### src/rtl/frame_capture_ctrl_if.sv
// Bundles the camera byte stream, capture controls and frame-buffer write port of frame_capture_ctrl.
// master = the capture controller, slave = camera/top-level side that drives it.
interface frame_capture_ctrl_if #(
    parameter int ADDR_W = 15
);
    logic              vsync;
    logic              href;
    logic [7:0]        d;
    logic              start;
    logic              cont;
    logic [ADDR_W-1:0] w_addr;
    logic [7:0]        w_data;
    logic              w_en;
    logic [9:0]        x;
    logic [9:0]        y;
    logic              busy;
    logic              frame_done;
    logic              short_frame;

    modport master (
        input  vsync, href, d, start, cont,
        output w_addr, w_data, w_en, x, y, busy, frame_done, short_frame
    );

    modport slave (
        output vsync, href, d, start, cont,
        input  w_addr, w_data, w_en, x, y, busy, frame_done, short_frame
    );
endinterface

### src/rtl/frame_capture_ctrl.sv
// Captures one RGB565 camera frame (VSYNC/HREF framing) into a WIDTH x HEIGHT RGB332 frame buffer.
// Define CAPTURE_TEST_PATTERN_EN to replace camera pixels with colour bars selected by x[7:5].
module frame_capture_ctrl #(
    parameter int WIDTH  = 176,
    parameter int HEIGHT = 144,
    parameter int ADDR_W = 15
) (
    input  logic                 clk,
    input  logic                 rst_n,
    frame_capture_ctrl_if.master bus
);
    typedef enum logic [2:0] {
        S_IDLE,
        S_ARM,
        S_VBLANK,
        S_CAPTURE,
        S_DONE
    } state_t;

    localparam logic [9:0]        COORD_MAX = '1;
    localparam logic [9:0]        WIDTH_X   = 10'(WIDTH);
    localparam logic [9:0]        HEIGHT_Y  = 10'(HEIGHT);
    localparam logic [ADDR_W-1:0] WIDTH_A   = ADDR_W'(WIDTH);

    state_t            state;
    logic              phase;       // 0 = expecting high byte, 1 = low byte
    logic [5:0]        hi_bits;     // only the high-byte bits that survive RGB332 packing
    logic              href_q;
    logic [ADDR_W-1:0] addr_ptr;    // address of the next stored pixel on this line
    logic [ADDR_W-1:0] line_base;   // address of pixel 0 of the current line

    logic       in_window;
    logic [7:0] pix_data;

`ifdef CAPTURE_TEST_PATTERN_EN
    function automatic logic [7:0] bar_colour(input logic [2:0] sel);
        case (sel)
            3'd0:    return 8'hE0;
            3'd1:    return 8'h1C;
            3'd2:    return 8'h03;
            3'd3:    return 8'hFF;
            3'd4:    return 8'h00;
            3'd5:    return 8'hE0;
            3'd6:    return 8'h1C;
            default: return 8'h03;
        endcase
    endfunction
`endif

    always_comb begin
        in_window = (bus.x < WIDTH_X) && (bus.y < HEIGHT_Y);
`ifdef CAPTURE_TEST_PATTERN_EN
        pix_data  = bar_colour(bus.x[7:5]);
`else
        pix_data  = {hi_bits, bus.d[4:3]};
`endif
    end

    // NOTE: all state below is non-blocking so every branch reads the pre-edge values.
    always_ff @(posedge clk) begin
        if (!rst_n) begin
            state           <= S_IDLE;
            phase           <= 1'b0;
            hi_bits         <= '0;
            href_q          <= 1'b0;
            addr_ptr        <= '0;
            line_base       <= '0;
            bus.w_addr      <= '0;
            bus.w_data      <= '0;
            bus.w_en        <= 1'b0;
            bus.x           <= '0;
            bus.y           <= '0;
            bus.busy        <= 1'b0;
            bus.frame_done  <= 1'b0;
            bus.short_frame <= 1'b0;
        end else begin
            // Strobes default low so each assertion below lasts exactly one cycle.
            bus.w_en       <= 1'b0;
            bus.frame_done <= 1'b0;

            case (state)
                S_IDLE: begin
                    if (bus.start || bus.cont) begin
                        state    <= S_ARM;
                        bus.busy <= 1'b1;
                    end
                end

                S_ARM: begin
                    if (bus.vsync) state <= S_VBLANK;
                end

                S_VBLANK: begin
                    if (!bus.vsync) begin
                        state      <= S_CAPTURE;
                        phase      <= 1'b0;
                        href_q     <= 1'b0;
                        addr_ptr   <= '0;
                        line_base  <= '0;
                        bus.w_addr <= '0;
                        bus.x      <= '0;
                        bus.y      <= '0;
                    end
                end

                S_CAPTURE: begin
                    href_q <= bus.href;
                    if (bus.vsync) begin
                        // Frame end wins over any byte arriving on the same edge.
                        state           <= S_DONE;
                        bus.frame_done  <= 1'b1;
                        bus.short_frame <= (bus.y < HEIGHT_Y);
                        bus.busy        <= 1'b0;
                    end else if (bus.href) begin
                        phase <= ~phase;
                        if (!phase) begin
                            hi_bits <= {bus.d[7:5], bus.d[2:0]};
                        end else begin
                            if (in_window) begin
                                bus.w_data <= pix_data;
                                bus.w_addr <= addr_ptr;
                                bus.w_en   <= 1'b1;
                                addr_ptr   <= addr_ptr + 1'b1;
                            end
                            if (bus.x != COORD_MAX) bus.x <= bus.x + 10'd1;
                        end
                    end else if (href_q) begin
                        // Line end: a dangling high byte is dropped by clearing the phase.
                        phase <= 1'b0;
                        bus.x <= '0;
                        if (bus.y != COORD_MAX) bus.y <= bus.y + 10'd1;
                        if (bus.y < HEIGHT_Y) begin
                            line_base <= line_base + WIDTH_A;
                            addr_ptr  <= line_base + WIDTH_A;
                        end
                    end
                end

                S_DONE: begin
                    if (bus.cont) begin
                        state    <= S_ARM;
                        bus.busy <= 1'b1;
                    end else begin
                        state <= S_IDLE;
                    end
                end

                default: state <= S_IDLE;
            endcase
        end
    end
endmodule

### src/flat_wrapper.sv
// flat-port wrapper written by rule: the top's interface ports become plain ports
module frame_capture_ctrl_flat 
#(
    parameter int WIDTH  = 176,
    parameter int HEIGHT = 144,
    parameter int ADDR_W = 15
)
  (clk, rst_n, bus_vsync, bus_href, bus_d, bus_start, bus_cont, bus_w_addr, bus_w_data, bus_w_en, bus_x, bus_y, bus_busy, bus_frame_done, bus_short_frame);
  frame_capture_ctrl_if #(.ADDR_W(ADDR_W)) bus_i ();
  input  logic clk;
  input  logic rst_n;
  input wire logic [$bits(bus_i.vsync)-1:0] bus_vsync;
  input wire logic [$bits(bus_i.href)-1:0] bus_href;
  input wire logic [$bits(bus_i.d)-1:0] bus_d;
  input wire logic [$bits(bus_i.start)-1:0] bus_start;
  input wire logic [$bits(bus_i.cont)-1:0] bus_cont;
  output wire logic [$bits(bus_i.w_addr)-1:0] bus_w_addr;
  output wire logic [$bits(bus_i.w_data)-1:0] bus_w_data;
  output wire logic [$bits(bus_i.w_en)-1:0] bus_w_en;
  output wire logic [$bits(bus_i.x)-1:0] bus_x;
  output wire logic [$bits(bus_i.y)-1:0] bus_y;
  output wire logic [$bits(bus_i.busy)-1:0] bus_busy;
  output wire logic [$bits(bus_i.frame_done)-1:0] bus_frame_done;
  output wire logic [$bits(bus_i.short_frame)-1:0] bus_short_frame;
  assign bus_i.vsync = bus_vsync;
  assign bus_i.href = bus_href;
  assign bus_i.d = bus_d;
  assign bus_i.start = bus_start;
  assign bus_i.cont = bus_cont;
  assign bus_w_addr = bus_i.w_addr;
  assign bus_w_data = bus_i.w_data;
  assign bus_w_en = bus_i.w_en;
  assign bus_x = bus_i.x;
  assign bus_y = bus_i.y;
  assign bus_busy = bus_i.busy;
  assign bus_frame_done = bus_i.frame_done;
  assign bus_short_frame = bus_i.short_frame;
  frame_capture_ctrl #(.WIDTH(WIDTH), .HEIGHT(HEIGHT), .ADDR_W(ADDR_W)) u_core (.clk(clk), .rst_n(rst_n), .bus(bus_i));
endmodule
### config.mk
export PLATFORM = asap7
export DESIGN_NAME = frame_capture_ctrl_flat
export DESIGN_NICKNAME = d
export VERILOG_FILES = /design/src/rtl/frame_capture_ctrl_if.sv /design/src/rtl/frame_capture_ctrl.sv /design/src/flat_wrapper.sv
export SDC_FILE = /design/constraint.sdc
export NUM_CORES = 1
export LEC_CHECK = 0
export BUFFER_PORTS_ARGS = -buffer_cell BUFx4_ASAP7_75t_R
export CORE_UTILIZATION = 40
export CORNER = BC
export CTS_BUF_LIST = BUFx8_ASAP7_75t_R
export CTS_CLUSTER_DIAMETER = 10
export CTS_CLUSTER_SIZE = 8
export DETAILED_ROUTE_END_ITERATION = 8
export GPL_ROUTABILITY_DRIVEN = 1
export PLACE_DENSITY = 0.67
export SLEW_MARGIN = 20
export SYNTH_ARGS = -nofsm -noshare
export SYNTH_HDL_FRONTEND = slang
export SYNTH_SLANG_ARGS = --single-unit
### constraint.sdc
# times in ps, capacitances in fF
create_clock -name clk -period 280 [get_ports clk]
set_input_delay 0 -clock clk [delete_from_list [all_inputs] [get_ports clk]]
set_output_delay 0 -clock clk [all_outputs]
set_load 1 [all_outputs]
### asap7_excerpts/config.mk
# Excerpt of asap7/config.mk
# A value set with ?= is a default, which the design's own settings replace.
export DONT_USE_CELLS          = *x1p*_ASAP7* *xp*_ASAP7*
export DONT_USE_CELLS          += SDF* ICG*
export IO_PLACER_H             ?= M4
export IO_PLACER_V             ?= M5
export PLACE_DENSITY ?= 0.60
export MIN_ROUTING_LAYER       ?= M2
export MIN_CLK_ROUTING_LAYER   ?= M4
export MAX_ROUTING_LAYER       ?= M7
### asap7_excerpts/tech.lef
# Excerpt of asap7/lef/asap7_tech_1x_201209.lef
LAYER M2
  TYPE ROUTING ;
  DIRECTION HORIZONTAL ;
  WIDTH 0.018 ;
  PITCH 0.045 0.036 ;
END M2
LAYER M3
  TYPE ROUTING ;
  DIRECTION VERTICAL ;
  PITCH 0.036 ;
  WIDTH 0.018 ;
END M3
LAYER M4
  TYPE ROUTING ;
  DIRECTION HORIZONTAL ;
  PITCH 0.048 ;
  WIDTH 0.024 ;
END M4
LAYER M5
  TYPE ROUTING ;
  DIRECTION VERTICAL ;
  PITCH 0.048 ;
  WIDTH 0.024 ;
END M5
LAYER M6
  TYPE ROUTING ;
  DIRECTION HORIZONTAL ;
  PITCH 0.064 ;
  WIDTH 0.032 ;
END M6
LAYER M7
  TYPE ROUTING ;
  DIRECTION VERTICAL ;
  PITCH 0.064 ;
  WIDTH 0.032 ;
  TYPE ROUTING ;
  DIRECTION VERTICAL ;
END M7
# Excerpt of asap7/lef/asap7sc7p5t_28_R_1x_220121a.lef
SITE asap7sc7p5t
  CLASS CORE ;
  SIZE 0.054 BY 0.270 ;
END asap7sc7p5t
### asap7_excerpts/setRC.tcl
# Excerpt of asap7/setRC.tcl
# Resistance in kohm and capacitance in fF, per um of wire. Final timing uses extracted values instead.
set_layer_rc -layer M2 -resistance 4.62311E-02 -capacitance 1.84542E-01
set_layer_rc -layer M3 -resistance 3.63251E-02 -capacitance 1.53955E-01
set_layer_rc -layer M4 -resistance 2.03083E-02 -capacitance 1.89434E-01
set_layer_rc -layer M5 -resistance 1.93005E-02 -capacitance 1.71593E-01
set_layer_rc -layer M6 -resistance 1.18619E-02 -capacitance 1.76146E-01
set_layer_rc -layer M7 -resistance 1.25311E-02 -capacitance 1.47030E-01
set_wire_rc -signal -resistance 3.23151E-02 -capacitance 1.73323E-01
set_wire_rc -clock -resistance 5.13971E-02 -capacitance 1.44549E-01
### asap7_excerpts/cells.lib
/* Parts of the Liberty data used for synthesis and timing (excerpt, values as in the source). It
   holds, for a selection of cell families, the type with the most total area after synthesis of run
   1. Some cells of the worst setup path after layout of run 1 are included. Delay tables are given
   for some arcs of that path. The other tables are samples, cut to their first index points. All
   files have the units and conditions of the first. Other cells, attributes and tables are omitted.
   */
/* asap7/lib/NLDM/asap7sc7p5t_AO_RVT_FF_nldm_211120.lib.gz */
library (asap7sc7p5t_AO_RVT_FF_nldm_211120) {
  delay_model : table_lookup;
  capacitive_load_unit (1,ff);
  leakage_power_unit : "1pW";
  time_unit : "1ps";
  voltage_unit : "1V";
  input_threshold_pct_fall : 50;
  input_threshold_pct_rise : 50;
  nom_temperature : 0;
  nom_voltage : 0.77;
  output_threshold_pct_fall : 50;
  output_threshold_pct_rise : 50;
  slew_lower_threshold_pct_fall : 10;
  slew_lower_threshold_pct_rise : 10;
  slew_upper_threshold_pct_fall : 90;
  slew_upper_threshold_pct_rise : 90;
  operating_conditions (PVT_0P77V_0C) {
    process : 1;
    temperature : 0;
    voltage : 0.77;
  }
  power_lut_template (power_template_7x7_x1) {
    variable_1 : input_transition_time;
    variable_2 : total_output_net_capacitance;
  }
  cell (AO21x1_ASAP7_75t_R) {
    area : 0.08748;
    leakage_power () {
      value : 82.0151;
    }
    pin (Y) {
      direction : output;
      function : "(A1 * A2) + (B)";
      internal_power () {
        related_pin : "B";
        when : "(!A1 * !A2)";
        rise_power (power_template_7x7_x1) {
          index_1 ("5, 10");
          index_2 ("0.72, 1.44, 2.88");
          values ( \
            "0.124563, 0.130423, 0.135505", \
            "0.118582, 0.123404, 0.128664" \
          );
        }
      }
    }
    pin (A1) {
      direction : input;
      capacitance : 0.620008;
    }
    pin (A2) {
      direction : input;
      capacitance : 0.634173;
    }
    pin (B) {
      direction : input;
      capacitance : 0.634463;
    }
  }
}
/* asap7/lib/NLDM/asap7sc7p5t_INVBUF_RVT_FF_nldm_220122.lib.gz */
library (asap7sc7p5t_INVBUF_RVT_FF_nldm_211120) {
  cell (INVx1_ASAP7_75t_R) {
    area : 0.04374;
    leakage_power () {
      value : 32.6162;
    }
    pin (Y) {
      direction : output;
      function : "!A";
    }
    pin (A) {
      direction : input;
      capacitance : 0.683716;
    }
  }
}
/* asap7/lib/NLDM/asap7sc7p5t_OA_RVT_FF_nldm_211120.lib.gz */
library (asap7sc7p5t_OA_RVT_FF_nldm_211120) {
  cell (OA211x2_ASAP7_75t_R) {
    area : 0.11664;
    leakage_power () {
      value : 109.87;
    }
    pin (Y) {
      direction : output;
      function : "(A1 * B * C) + (A2 * B * C)";
    }
    pin (A1) {
      direction : input;
      capacitance : 0.541166;
    }
    pin (A2) {
      direction : input;
      capacitance : 0.570419;
    }
    pin (B) {
      direction : input;
      capacitance : 0.437017;
    }
    pin (C) {
      direction : input;
      capacitance : 0.447261;
    }
  }
}
/* asap7/lib/NLDM/asap7sc7p5t_SIMPLE_RVT_FF_nldm_211120.lib.gz */
library (asap7sc7p5t_SIMPLE_RVT_FF_nldm_250407) {
  lu_table_template (delay_template_7x7) {
    variable_1 : input_net_transition;
    variable_2 : total_output_net_capacitance;
  }
  cell (AND3x1_ASAP7_75t_R) {
    area : 0.08748;
    cell_leakage_power : 64.4823;
    leakage_power () {
      value : 64.4823;
    }
    pin (Y) {
      direction : output;
      function : "(A * B * C)";
    }
    pin (A) {
      direction : input;
      capacitance : 0.653322;
    }
    pin (B) {
      direction : input;
      capacitance : 0.612447;
    }
    pin (C) {
      direction : input;
      capacitance : 0.645417;
    }
  }
  cell (AND5x2_ASAP7_75t_R) {
    area : 0.2916;
    pin (Y) {
      direction : output;
      function : "(A * B * C * D * E)";
      timing () {
        related_pin : "C";
        timing_sense : positive_unate;
        timing_type : combinational;
        cell_fall (delay_template_7x7) {
          index_1 ("5, 10, 20, 40, 80, 160, 320");
          index_2 ("5.76, 11.52, 23.04, 46.08, 92.16, 184.32, 368.64");
          values ( \
            "24.0961, 31.1491, 44.6955, 71.5483, 125.081, 232.068, 446.012", \
            "25.7791, 32.8372, 46.3885, 73.2418, 126.777, 233.765, 447.708", \
            "29.1478, 36.2191, 49.7755, 76.6349, 130.172, 237.16, 451.108", \
            "35.1542, 42.2401, 55.7999, 82.6688, 136.232, 243.148, 457.143", \
            "43.8464, 51.0818, 64.7348, 91.6168, 145.139, 252.138, 466.005", \
            "56.1795, 63.6404, 77.317, 104.127, 157.763, 264.725, 478.624", \
            "74.2428, 82.1457, 95.9787, 122.796, 176.424, 283.449, 497.355" \
          );
        }
      }
    }
    pin (A) {
      direction : input;
      capacitance : 1.08663;
    }
    pin (B) {
      direction : input;
      capacitance : 1.0386;
    }
    pin (C) {
      direction : input;
      capacitance : 1.07039;
    }
    pin (D) {
      direction : input;
      capacitance : 1.03709;
    }
    pin (E) {
      direction : input;
      capacitance : 1.02537;
    }
  }
  cell (NOR2x1_ASAP7_75t_R) {
    area : 0.08748;
    pin (Y) {
      direction : output;
      function : "(!A * !B)";
      timing () {
        related_pin : "A";
        timing_sense : negative_unate;
        timing_type : combinational;
        cell_fall (delay_template_7x7) {
          index_1 ("5, 10, 20, 40, 80, 160, 320");
          index_2 ("0.72, 1.44, 2.88, 5.76, 11.52, 23.04, 46.08");
          values ( \
            "6.96654, 8.75091, 12.1944, 18.948, 32.341, 59.0431, 112.399", \
            "8.47459, 10.2766, 13.7406, 20.5226, 33.9263, 60.629, 113.963", \
            "10.7685, 13.0528, 16.8839, 23.7075, 37.1277, 63.8568, 117.242", \
            "13.8616, 16.8677, 21.8466, 29.9675, 43.6113, 70.3589, 123.718", \
            "18.0619, 21.9238, 28.4973, 39.1519, 55.9191, 83.3349, 136.721", \
            "23.8376, 28.8276, 37.3514, 51.4132, 73.4674, 107.691, 162.808", \
            "31.9482, 38.4618, 49.5851, 67.7862, 96.8577, 141.957, 211.3" \
          );
        }
      }
    }
    pin (A) {
      direction : input;
      capacitance : 1.08944;
    }
    pin (B) {
      direction : input;
      capacitance : 1.10419;
    }
  }
}
/* asap7/lib/NLDM/asap7sc7p5t_SEQ_RVT_FF_nldm_220123.lib */
library (asap7sc7p5t_SEQ_RVT_FF_nldm_220123) {
  lu_table_template (delay_template_7x7) {
    variable_1 : input_net_transition;
    variable_2 : total_output_net_capacitance;
  }
  power_lut_template (passive_power_template_7x1) {
    variable_1 : input_transition_time;
  }
  cell (DFFHQNx1_ASAP7_75t_R) {
    area : 0.2916;
    leakage_power () {
      value : 150.698;
    }
    pin (QN) {
      direction : output;
      function : "IQN";
      timing () {
        related_pin : "CLK";
        timing_sense : non_unate;
        timing_type : rising_edge;
        cell_rise (delay_template_7x7) {
          index_1 ("5, 10, 20, 40, 80, 160, 320");
          index_2 ("0.72, 1.44, 2.88, 5.76, 11.52, 23.04, 46.08");
          values ( \
            "33.7549, 37.0862, 42.5329, 51.6495, 67.6078, 98.0141, 158.312", \
            "35.3278, 38.6193, 44.0722, 53.2093, 69.1807, 99.5755, 159.863", \
            "37.8917, 41.225, 46.6707, 55.7888, 71.7458, 102.15, 162.447", \
            "41.5975, 44.9369, 50.3807, 59.4977, 75.4545, 105.863, 166.15", \
            "46.4214, 49.7606, 55.2055, 64.3239, 80.2705, 110.691, 170.977", \
            "52.6827, 56.0193, 61.4665, 70.5944, 86.5556, 116.977, 177.287", \
            "60.1412, 63.481, 68.9239, 78.0464, 94.0076, 124.42, 184.711" \
          );
        }
      }
    }
    pin (CLK) {
      direction : input;
      capacitance : 0.52201;
      internal_power () {
        when : "(!D * !QN)";
        fall_power (passive_power_template_7x1) {
          index_1 ("5, 10");
          values ( \
            "0.729938, 0.724046" \
          );
        }
      }
    }
    pin (D) {
      direction : input;
      capacitance : 0.62135;
    }
    ff (IQN,IQNN) {
      clocked_on : "CLK";
      next_state : "!D";
    }
  }
}
== Yosys cells after proc, flatten, opt, wreduce, memory -nomap -nowiden ==
Index checks and enable logic that the tools add are counted.

* Add/subtract/negate cells: 4
* Order comparisons: 2
* Equal/unequal tests: 24
* Muxes and demuxes: 46
* Bitwise logic cells: 5
* Reduce and logical (&&, ||, !) cells: 19

{| class="wikitable"
|+ Operators with widths
! operator !! count
|-
| $mux W15 || 13
|-
| $mux W10 || 10
|-
| $pmux W15 S2 || 3
|-
| $pmux W10 S2 || 2
|-
| $reduce_and A6 Y1 || 4
|-
| $add A10 B1 Y10 const B || 2
|-
| $lt A10 B8 Y1 const B || 2
|-
| $ne A10 B10 Y1 const B || 2
|-
| $reduce_and A4 Y1 || 4
|-
| $add A15 B1 Y15 const B || 1
|-
| $add A15 B8 Y15 const B || 1
|-
| $ne A3 B2 Y1 const B || 5
|-
| $pmux W3 S5 || 1
|-
| $ne A2 B2 Y1 const B || 7
|-
| $mux W3 || 4
|-
| $ne A2 B1 Y1 const B || 6
|-
| $mux W1 || 10
|-
| $reduce_and A7 Y1 || 1
|-
| $eq A3 B2 Y1 const B || 2
|-
| $reduce_and A2 Y1 || 3
|-
| $not A1 Y1 || 5
|-
| $reduce_and A5 Y1 || 1
|-
| $reduce_or A5 Y1 || 1
|-
| $pmux W1 S2 || 2
|-
| other kinds (8) || 8
|}

* Register bits after elaboration: 88
* Input port bits: 14
* Output and inout bits: 47
* Word-level logic and storage cells: 114

== Logic depth before layout (Yosys ltp) ==
Gate-level depths: netlist of run 1.

* Depth in word-level cells: 7
* Gate-level depth with buffers: 9
* Depth with buffers taken out: 6

== Worst setup path after synthesis of run 1 ==
OpenSTA, ideal clock, no wires.

* Kind: reg2reg
* From: register, netlist name u_core.bus.x[0]
* To: register, netlist name u_core.bus.x[6]
* Setup time: 15.4 ps
* Arrival: 206.1 ps
* Data required time: 264.6 ps
* Path slack: 58.5 ps
* Cell stages (with the launch flop): 7
* Buffers on the path: 0
* Period minus slack after synthesis: 221.5 ps
* Cells stage by stage: DFFHQNx1 > OR5x1 > OR3x1 > OR5x1 > NAND2x2 > AO21x1 > AND4x2

* Longest elaborated chain between the ends: 6
* Elaborated cells on any way between the ends: 9
* Those cells by class: 1 x add/sub; 2 x eq/ne; 5 x mux; 1 x reduce/logical

{| class="wikitable"
|+ RTL lines
! what !! line !! text
|-
| $add A10 B1 Y10 || frame_capture_ctrl.sv:125 || <nowiki>if (bus.x != COORD_MAX) bus.x <= bus.x + 10'd1;</nowiki>
|-
| $mux W10 || frame_capture_ctrl.sv:125 ||
|-
| $mux W10 || frame_capture_ctrl.sv:116 || <nowiki>if (!phase) begin</nowiki>
|-
| $mux W10 || frame_capture_ctrl.sv:114 || <nowiki>end else if (bus.href) begin</nowiki>
|-
| $mux W10 || frame_capture_ctrl.sv:108 || <nowiki>if (bus.vsync) begin</nowiki>
|-
| $pmux W10 S2 || frame_capture_ctrl.sv:81 || <nowiki>case (state)</nowiki>
|}

Several ways; a longest one is shown, not always the timed one. The select of a mux whose other input is x is not followed.
A chain may end at the register's enable or synchronous reset.

== Final worst setup path of run 1 ==
* From: register u_core.state[1]
* To: register, netlist name u_core.bus.w_addr[9]

* Longest elaborated chain between the ends: 3
* Elaborated cells on any way between the ends: 10
* Those cells by class: 7 x eq/ne; 1 x mux; 2 x reduce/logical

{| class="wikitable"
|+ RTL lines
! what !! line !! text
|-
| start, declared || frame_capture_ctrl.sv:25 || <nowiki>state_t state;</nowiki>
|-
| start signal, assigned || frame_capture_ctrl.sv:62 || <nowiki>state <= S_IDLE;</nowiki>
|-
| start signal, assigned || frame_capture_ctrl.sv:84 || <nowiki>state <= S_ARM;</nowiki>
|-
| start signal, assigned || frame_capture_ctrl.sv:90 || <nowiki>if (bus.vsync) state <= S_VBLANK;</nowiki>
|-
| $eq A3 B2 Y1 || frame_capture_ctrl.sv:81 ||
|-
| $ne A2 B1 Y1 (no source line) (tied with other cells) || -- ||
|-
| $reduce_and A6 Y1 (no source line) || -- ||
|}

Several ways; a longest one is shown, not always the timed one.

== Use of the excerpt's cells after synthesis of run 1 ==
{| class="wikitable"
|+ Instances and area
! library cell !! count !! area (µm²)
|-
| DFFHQNx1 || 84 || 24.494
|-
| AO21x1 || 47 || 4.112
|-
| INVx1 || 86 || 3.762
|-
| AND3x1 || 37 || 3.237
|-
| OA211x2 || 21 || 2.449
|-
| NOR2x1 || 18 || 1.575
|-
| AND5x2 || 1 || 0.292
|-
| other types (32) || 232 || 24.276
|-
| total || 526 || 64.196
|}

== Cell delays on the worst setup path of the routed design of run 1 ==
Loads are pin plus wire capacitance. Wire resistance can move a delay away from a plain table lookup.

* Kind: reg2reg
* Launch clock arrival: 42.1 ps

{| class="wikitable"
|+ Arc by arc
! library cell !! arc !! transitions !! wire delay to the input (ps) !! input slew (ps) !! fanout !! load capacitance (fF) !! cell delay (ps) !! output arrival (ps)
|-
| DFFHQNx1 || CLK->QN || rise->rise || 0.0 || 14.5 || 10 || 7.45 || 58.7 || 100.7
|-
| NOR2x1 || A->Y || rise->fall || 0.9 || 53.2 || 3 || 2.55 || 22.7 || 124.3
|-
| AND2x4 || B->Y || fall->fall || 0.2 || 26.3 || 6 || 5.97 || 21.8 || 146.3
|-
| AND5x2 || C->Y || fall->fall || 0.3 || 12.6 || 10 || 7.60 || 28.5 || 175.1
|-
| AOI21x1 || B->Y || fall->rise || 0.4 || 24.5 || 22 || 19.31 || 56.9 || 232.4
|-
| AND2x2 || B->Y || rise->rise || 7.2 || 126.1 || 1 || 0.83 || 28.8 || 268.4
|-
| OA21x2 || A1->Y || rise->rise || 0.1 || 9.8 || 1 || 0.68 || 15.8 || 284.3
|}

* Arrival: 284.3 ps
* Data required time: 314.1 ps
* Path slack: 29.7 ps

==> flow_summary.ini, run 1 <==
[critical_path]
cp_max_fo = 22
r2r_cells = 6
crit_type = reg -> reg
cp.required_ps = 314
worst_path_max_delay_cell = DFFHQNx1
worstSetupStartpointType = flop
path_cells = NOR2x1, AND2x4, AND5x2, AOI21x1, AND2x2, OA21x2
r2r_end = u_core.bus.w_addr[9]
cp.arrival_ps = 284
r2r_slack_ps = 30
critPathCaptureType = flop
cpPeakStageDelay_ps = 59
r2r-start = u_core.state[1]

[clock_tree]
clockBufferDepth = 2
postCtsResizedCells = 0
cts_buffers = 9
cts-root-buf = BUFx8
cts.clk_slew.worst_paths_ps = 14
cts_tree = built
cts.htree.levels = 3
clk_latency_ps = 42
numClockSinks = 84

[yosys]
synth_most_common_cell = INVx1
synth_simple_gate_area_frac = 0.248
synth-main-ff-cell = DFFHQNx1
synth_fa_ha_area_frac = 0
yosys.area.top_type = DFFHQNx1
synth_cell_types = 39
yosys_warnings = 1
synth_nets = 540
syn_area_um2 = 64.2
yosysSeqAreaShare = 0.382
syn_inst = 526
synth_comb_area_leader = compound AO/OA/AOI/OAI gates
yosysTopAreaCellShare = 0.382
yosys-top-cells-count = 86 x INVx1, 84 x DFFHQNx1, 47 x AO21x1
ys_seq_elements = 84
async_reset_ff_frac = 0
synth.avg_cell_area_um2 = 0.122
synth_xor_area_frac = 0.0225
synth_area_leaders = DFFHQNx1 38%, AO21x1 6.4%, INVx1 5.9%
synth_compound_gate_area_share = 0.250

[global_routing]
grt_overflow = 0
gr-usage-all-layers = 0.0763
grt_max_degree = 42
grt_pass1_wl_um = 2130
grt_pass1_vias = 4527

[power_and_ir_drop]
ir_drop_mv = 4.82
power_mw = 0.885
power_switching_mw = 0.233
comb_power_share = 0.077
power.internal_mw = 0.652
p_leak_nw = 49.8
seqPwrFrac = 0.520
power.density_nw_per_um2 = 11700
p_clk_frac = 0.403
sw_frac_of_total = 0.264

[die]
std_cell_rows = 46
ioPinCount = 61
dieArea_um2 = 215
die_w_um = 14.7
fp.dieH_um = 14.7
initial_core_util = 0.409
core_um2 = 157

[timing]
setup_viol = 0
hold_viol_final = 0
skew_ps = 2.71
fmax_mhz = 4000
slew_headroom = 0.604
period_needed_ps = 250
drv_slew = 0
rsz0062_at_grt = false
fin_tns_setup_ps = 0
fin_crit_sh = 0.894
max_slew.worst_pin.slew_ps = 127

[flow_run]
drv_cap = 0

[route]
vias = 4878
wl_m2_um = 539
m4_length_um = 120
drc = 0
wl_per_cell_um = 1.88
drtIter0Drc = 135
drt_wl_total_um = 1310
routed-wl-m3_um = 609
dr.pass1.iters = 4
vias_per_cell = 7.02
ant_nets = 0

[hold_path]
hold_start = bus_cont
hold_depth = 4
min_to = u_core.state[0]
hp-class = in -> reg

[cells_and_area]
drive_gt1_frac = 0.345
nNetsFinal = 612
n_antenna_cell = 0
syn2layout_area_growth_pct = 17.8

[placed_design]
numPortBuffers = 60
routabilityCongestion = 0.550
hpwl_um = 954

[run_status]
status = complete, no violations
## power by group through the flow
stage / clock network (mW) / registers (mW) / logic (mW)
after detailed placement: 0 / 0.476 / 0.0612
after CTS: 0.361 / 0.460 / 0.0677
after global placement: 0 / 0.476 / 0.0609
after global routing: 0.375 / 0.460 / 0.0714
after floorplan: 0 / 0.472 / 0.0538
final: 0.357 / 0.460 / 0.0683
## metrics by stage
step / util / worst slack (ps) / area, um^2 / hold slack, ps / std cells
floorplan: - / 58.5 / 64.2 / 11.1 / 526
global placement: 0.455 / 36.6 / 71.3 / 23.5 / 657
detailed placement: 0.455 / 30.4 / 71.3 / 23.5 / 657
CTS: 0.482 / 33.6 / 75.6 / 0.852 / 694
global route: 0.482 / 23.4 / 75.6 / 1.89 / 695
finish: 0.482 / 29.8 / 75.6 / 4.11 / 695
## state kept, by name, summed over array words and instances, names as in the netlist
signal and flops:
u_core.addr_ptr 15, u_core.bus.busy 1, u_core.bus.frame_done 1, u_core.bus.short_frame 1, u_core.bus.w_addr 15, u_core.bus.w_data 8, u_core.bus.w_en 1, u_core.bus.x 10
u_core.bus.y 10, u_core.hi_bits 6, u_core.href_q 1, u_core.line_base 11, u_core.phase 1, u_core.state 3
## critical path, delay by kind of cell (launching register included)
kind / cells / cell delay, ps
AOI/OAI and AO/OA: 2 / 73
DFF: 1 / 59
and+or+nand+nor: 4 / 102
## worst max path at each step
stage,startpoint,to,slack [ps],cells past startpoint
after floorplan,u_core.bus.x[0],u_core.bus.x[6],59,6
after global placement,u_core.state[1],u_core.bus.w_addr[9],37,6
after detailed placement,u_core.state[1],u_core.bus.w_addr[6],30,6
after CTS,u_core.state[1],u_core.bus.w_addr[9],34,6
after global routing,u_core.bus.y[4],u_core.bus.w_addr[12],23,6
final,u_core.state[1],u_core.bus.w_addr[9],30,6
## logic make-up after synthesis
group	count (synthesis)
buf+inv	117
compound gates	145
xor+xnor	9
simple gates	171
flops	84
## metal layers
layer  part of all wire  GRT usage  vias to the layer above
M2                 0.41      0.180                     2588
M7                    0          0                        -
M1                    -          -                     1969
M3                 0.47      0.145                      283
M5                0.028     0.0229                        0
M6                    0          0                        0
M4                0.092     0.0251                       38
## timing repair
item / 4_1_cts / 5_1_grt
hold buffers: 21 / 1
endpoints found under the setup margin: 0 / 0
endpoints found under the hold margin: 25 / 1
setup buffers: 0 / 0
## cell type report
| type | count | area (um^2) |
|---|---|---|
| repair buffers | 90 | 8.43 |
| inverters | 88 | 3.88 |
| multi-input cells | 325 | 33.5 |
| flip-flops and latches | 84 | 24.5 |
| clock buffers | 9 | 1.57 |
| clock inverters | 7 | 1.12 |
| well taps | 92 | 2.68 |
| fillers | 771 | 81.3 |
## cell usage in the layout, fill, tap and decap left out, types with 9 or more instances in the layout
cell type,instances
OR3x1,23
AOI21x1,10
AO21x1,47
OR4x1,9
AND2x2,25
OA21x2,22
OAI21x1,11
AND3x1,37
NOR2x1,18
OA211x2,21
BUFx8,9
AO32x1,16
INVx1,86
BUFx4,60
DFFHQNx1,84
NAND2x1,27
BUFx2,22
No activity file was read; power rests on OpenSTA's default activity.
==> inputs of run 2 (changes only) <==
Settings changed: PLACE_DENSITY 0.67 to 0.7.
==> run 2 against run 1 <==
Highest routed layer is now M6. Power shrank 2.4%. Cell count grew 0.29%. Combinational power rose by 2%. Maximum frequency grew 2.2%. Clock skew up 0.65 ps. Critical path type unchanged. Die area is the same. Clock power is 6.4% lower. Global-route usage shrank 0.082 points.
==> flow_summary.ini, run 2 (synthesis results as in run 1) <==
[route]
wl_per_cell_um = 1.84
dr.pass1.iters = 4
drt_wl_total_um = 1280
drc = 0
ant_nets = 0
drtIter0Drc = 175
vias_per_cell = 7.04
vias = 4907

[power_and_ir_drop]
power_switching_mw = 0.206
p_leak_nw = 50.0
seqPwrFrac = 0.533
p_clk_frac = 0.386
sw_frac_of_total = 0.238
ir_drop_mv = 3.23
power.density_nw_per_um2 = 11500
power.internal_mw = 0.658
comb_power_share = 0.080

[placed_design]
numPortBuffers = 60
hpwl_um = 949
routabilityCongestion = 0.553
placed_area_um2 = 71.6

[run_status]
status = complete, no violations

[clock_tree]
cts-root-buf = BUFx8
clk_latency_ps = 42
numClockSinks = 84
cts_buffers = 9
cts.clk_slew.worst_paths_ps = 13
cts_setup_buffers = 0
clockBufferDepth = 2
cts.htree.levels = 3
cts_tree = built

[timing]
rsz0062_at_grt = false
skew_ps = 3.36
fin_crit_sh = 0.874
drv_slew = 0
slew_headroom = 0.616
max_slew.worst_pin.slew_ps = 123
setup_viol = 0
period_needed_ps = 245
hold_viol_final = 0
fin_tns_setup_ps = 0
fmax_mhz = 4080

[cells_and_area]
final_area_um2 = 75.3
drive_gt1_frac = 0.345
final_cell_mix = 87 x INVx1, 84 x DFFHQNx1, 60 x BUFx4
n_antenna_cell = 0
reg_top3 = u_core.addr_ptr x15, u_core.bus.w_addr x15, u_core.line_base x11
nNetsFinal = 615
syn2layout_area_growth_pct = 17.3
layout.cells.most_common = INVx1
fill_cells = 772

[hold_path]
hp-class = in -> reg

[global_routing]
grt_overflow = 0
grt_pass1_vias = 4483
grt_pass1_wl_um = 2090
gr-usage-all-layers = 0.0755
grt_max_degree = 46

[critical_path]
cpPeakStageDelay_ps = 58
critPathCaptureType = flop
path_cells = NOR2x1, AND2x4, AND5x2, AOI21x1, AND2x2, OA21x2
worstSetupStartpointType = flop
crit_type = reg -> reg
cp_max_fo = 22
worst_path_max_delay_cell = DFFHQNx1
r2r_slack_ps = 35
cp.arrival_ps = 279
cp.required_ps = 314

[die]
std_cell_rows = 46
fp.dieH_um = 14.7
initial_core_util = 0.409
core_um2 = 157
dieArea_um2 = 215
die_w_um = 14.7
ioPinCount = 61

[flow_run]
drv_cap = 0
[run 2: cell count changes in the layout (fill, tap and decap cells not counted), moves of 2 or more]
cell / delta
BUFx3: +3
CKINVDCx5p33: -2
INVx3: +2
INVx4: -3
[run 2: power groups by stage]
stage | Clock [mW] | Sequential (mW) | Combinational, mW
after floorplan | 0 | 0.472 | 0.0538
after global placement | 0 | 0.475 | 0.0624
after detailed placement | 0 | 0.475 | 0.0627
after global routing | 0.352 | 0.460 | 0.0726
after CTS | 0.339 | 0.461 | 0.0693
final | 0.334 | 0.461 | 0.0694
[run 2: area by class of cell]
type / instances / area, um^2 / share of cell area
inverters: 88 / 3.88 / 0.0515
well taps: 92 / 2.68 / 0.0356
clock inverters: 5 / 0.350 / 0.00465
repair buffers: 93 / 8.69 / 0.115
clock buffers: 10 / 1.75 / 0.0232
multi-input cells: 325 / 33.5 / 0.444
flip-flops and latches: 84 / 24.5 / 0.325
[run 2: path summary, 6_finish.rpt]
path                          from                    end  cells past startpoint
min reg2reg  u_core.bus.w_addr[10]  u_core.bus.w_addr[10]                      3
min                      bus_start        u_core.state[0]                      4
max                u_core.state[1]   u_core.bus.w_addr[6]                      6
max reg2reg        u_core.state[1]   u_core.bus.w_addr[6]                      6
[run 2: what timing repair did]
item | in CTS | in global routing
hold endpoints to repair | 22 | 0
endpoints found under the setup margin | 0 | 0
hold buffers | 22 | 0
resized for setup | 0 | 0
[run 2: worst max-delay path: cells and delay by family, from the launching register on]
| family | cells | cell delay, ps |
|---|---|---|
| and+or+nand+nor | 4 | 101 |
| AOI/OAI and AO/OA | 2 | 72 |
| DFF | 1 | 58 |
[run 2: stage by stage]
stage	std cells	power, mW	setup slack [ps]	hold WS, ps	util
after floorplan	526	0.526	58.5	11.1	-
after global placement	660	0.538	36.6	23.7	0.456
after detailed placement	660	0.538	33.4	23.2	0.456
after CTS	697	0.869	38.1	1.06	0.480
after global routing	697	0.885	26.4	0.807	0.480
final	697	0.864	35.2	2.77	0.480
[run 2: layer usage]
metal | vias up | GRT usage | wire, um
M7 | - | 0 | 0
M6 | 0 | 0 | 1
M5 | 2 | 0.0235 | 34
M4 | 44 | 0.0281 | 115
M3 | 254 | 0.141 | 602
M2 | 2633 | 0.178 | 530
M1 | 1974 | - | -
==> inputs of run 3 (changes only) <==
Settings changed: CORE_ASPECT_RATIO set to 0.5.
==> run 3 against run 2 <==
Utilization rose by 0.20 points. Die area is 1.4% higher. Cell count down 4.4%. Power rose by 3.4%. Setup slack worse by 4.9 ps. Wire length grew 4.1%. Sequential share of layout area rose by 0.39 points. Combinational power grew 0.7%. Non-clock buffer count decreased by 4. Critical path type unchanged. Clock power grew 9.0%. Critical path depth stayed put. Worst hold slack better by 0.15 ps.
==> flow_summary.ini, run 3 (synthesis results as in run 1) <==
[route]
drc = 0
wl_per_cell_um = 2.00
vias_per_cell = 7.55
vias = 5030
ant_nets = 0
drt_wl_total_um = 1340
drtIter0Drc = 139
dr.pass1.iters = 4

[timing]
max_slew.worst_pin.slew_ps = 124
fin_tns_setup_ps = 0
period_needed_ps = 250
setup_viol = 0
rsz0062_at_grt = false
slew_headroom = 0.612
skew_ps = 3.15
fmax_mhz = 4000
setup_slack_ps = 30.3
fin_crit_sh = 0.892
hold_viol_final = 0
drv_slew = 0

[cells_and_area]
final_area_um2 = 74.4
n_antenna_cell = 0
fill_cells = 773
reg_top3 = u_core.addr_ptr x15, u_core.bus.w_addr x15, u_core.line_base x11
drive_gt1_frac = 0.342
final_cells = 666
layout.cells.most_common = INVx1
nNetsFinal = 611
syn2layout_area_growth_pct = 15.9
final_cell_mix = 87 x INVx1, 84 x DFFHQNx1, 60 x BUFx4

[die]
fp.dieH_um = 11.0
die_w_um = 19.9
std_cell_rows = 32
ioPinCount = 61
core_um2 = 154
dieArea_um2 = 218
initial_core_util = 0.416

[global_routing]
m3_usage = 0.129
busiest_layer = M2
use_m2 = 0.197
grt_overflow = 0
grt_max_degree = 51
grt.m4_usage = 0.0231
grt_pass1_vias = 4516
gr-usage-all-layers = 0.0752
grt_pass1_wl_um = 2150

[critical_path]
r2r_cells = 6
path_cells = AO31x2, AND3x1, AND5x2, AOI21x1, OR3x1, AOI21x1
cpPeakStageDelay_ps = 53
cp.arrival_ps = 278
crit_type = reg -> reg
cp_max_fo = 22
critPathCaptureType = flop
worst_path_max_delay_cell = DFFHQNx1
worstSetupStartpointType = flop
crit_top_cell = AOI21x1
cp.required_ps = 308

[run_status]
status = complete, no violations

[power_and_ir_drop]
ir_drop_mv = 3.19
power_mw = 0.893
power.density_nw_per_um2 = 12000
p_leak_nw = 49.9

[placed_design]
numPortBuffers = 60
placed_area_um2 = 70.5
routabilityCongestion = 0.591
hpwl_um = 957
pre_cts_ws_ps = 35.6
dpl.cell_count = 629

[clock_tree]
clockBufferDepth = 2
numClockSinks = 84
cts_buffers = 9
postCtsResizedCells = 0
cts_tree = built
clk_latency_ps = 42
cts.clk_slew.worst_paths_ps = 14
cts-root-buf = BUFx8
cts.htree.levels = 3

[hold_path]
hold_depth = 4
hp-class = in -> reg

[flow_run]
drv_cap = 0
[run 3: final cells by class]
cell class / count / area, um^2 / area share
Multi-Input combinational cell: 325 / 33.5 / 0.450
Tap cell: 64 / 1.87 / 0.0251
Timing Repair Buffer: 89 / 8.35 / 0.112
Sequential cell: 84 / 24.5 / 0.329
Clock inverter: 5 / 0.437 / 0.00588
Clock buffer: 11 / 1.92 / 0.0259
Inverter: 88 / 3.88 / 0.0521
[run 3: timing repair]
item	in CTS	in global routing
setup buffers	0	0
hold buffers	21	0
hold endpoints to repair	16	0
[run 3: path summary, 6_finish.rpt]
check                            start                    end  slack [ps]
setup / recovery       u_core.bus.y[6]  u_core.bus.w_addr[10]          30
hold / removal               bus_start        u_core.state[0]           3
setup reg to reg       u_core.bus.y[6]  u_core.bus.w_addr[10]          30
hold reg to reg   u_core.bus.w_addr[8]   u_core.bus.w_addr[8]          49
[run 3: per-layer routing]
metal | up-vias | routed length [um]
M7 | - | 0
M2 | 2703 | 578
M6 | 0 | 0
M3 | 304 | 588
M5 | 0 | 38
M1 | 1967 | -
M4 | 56 | 129
[run 3: worst max-delay path, delay by kind of cell (launching register included)]
kind	cells	cell delay [ps]
compound gates	3	77
simple gates	3	99
flops	1	53
[run 3: metrics by stage]
| step | utilization | hold WS (ps) |
|---|---|---|
| after global routing | 0.482 | 3.01 |
| after global placement | 0.457 | 24.2 |
| final | 0.482 | 2.93 |
| after CTS | 0.482 | 2.31 |
| after floorplan | - | 11.1 |
| after detailed placement | 0.457 | 24.2 |
[run 3: report_power, final]
part           switching, mW  internal, mW
logic                 0.0393        0.0306
registers            0.00350         0.456
clock network          0.175         0.189
total                  0.217         0.676
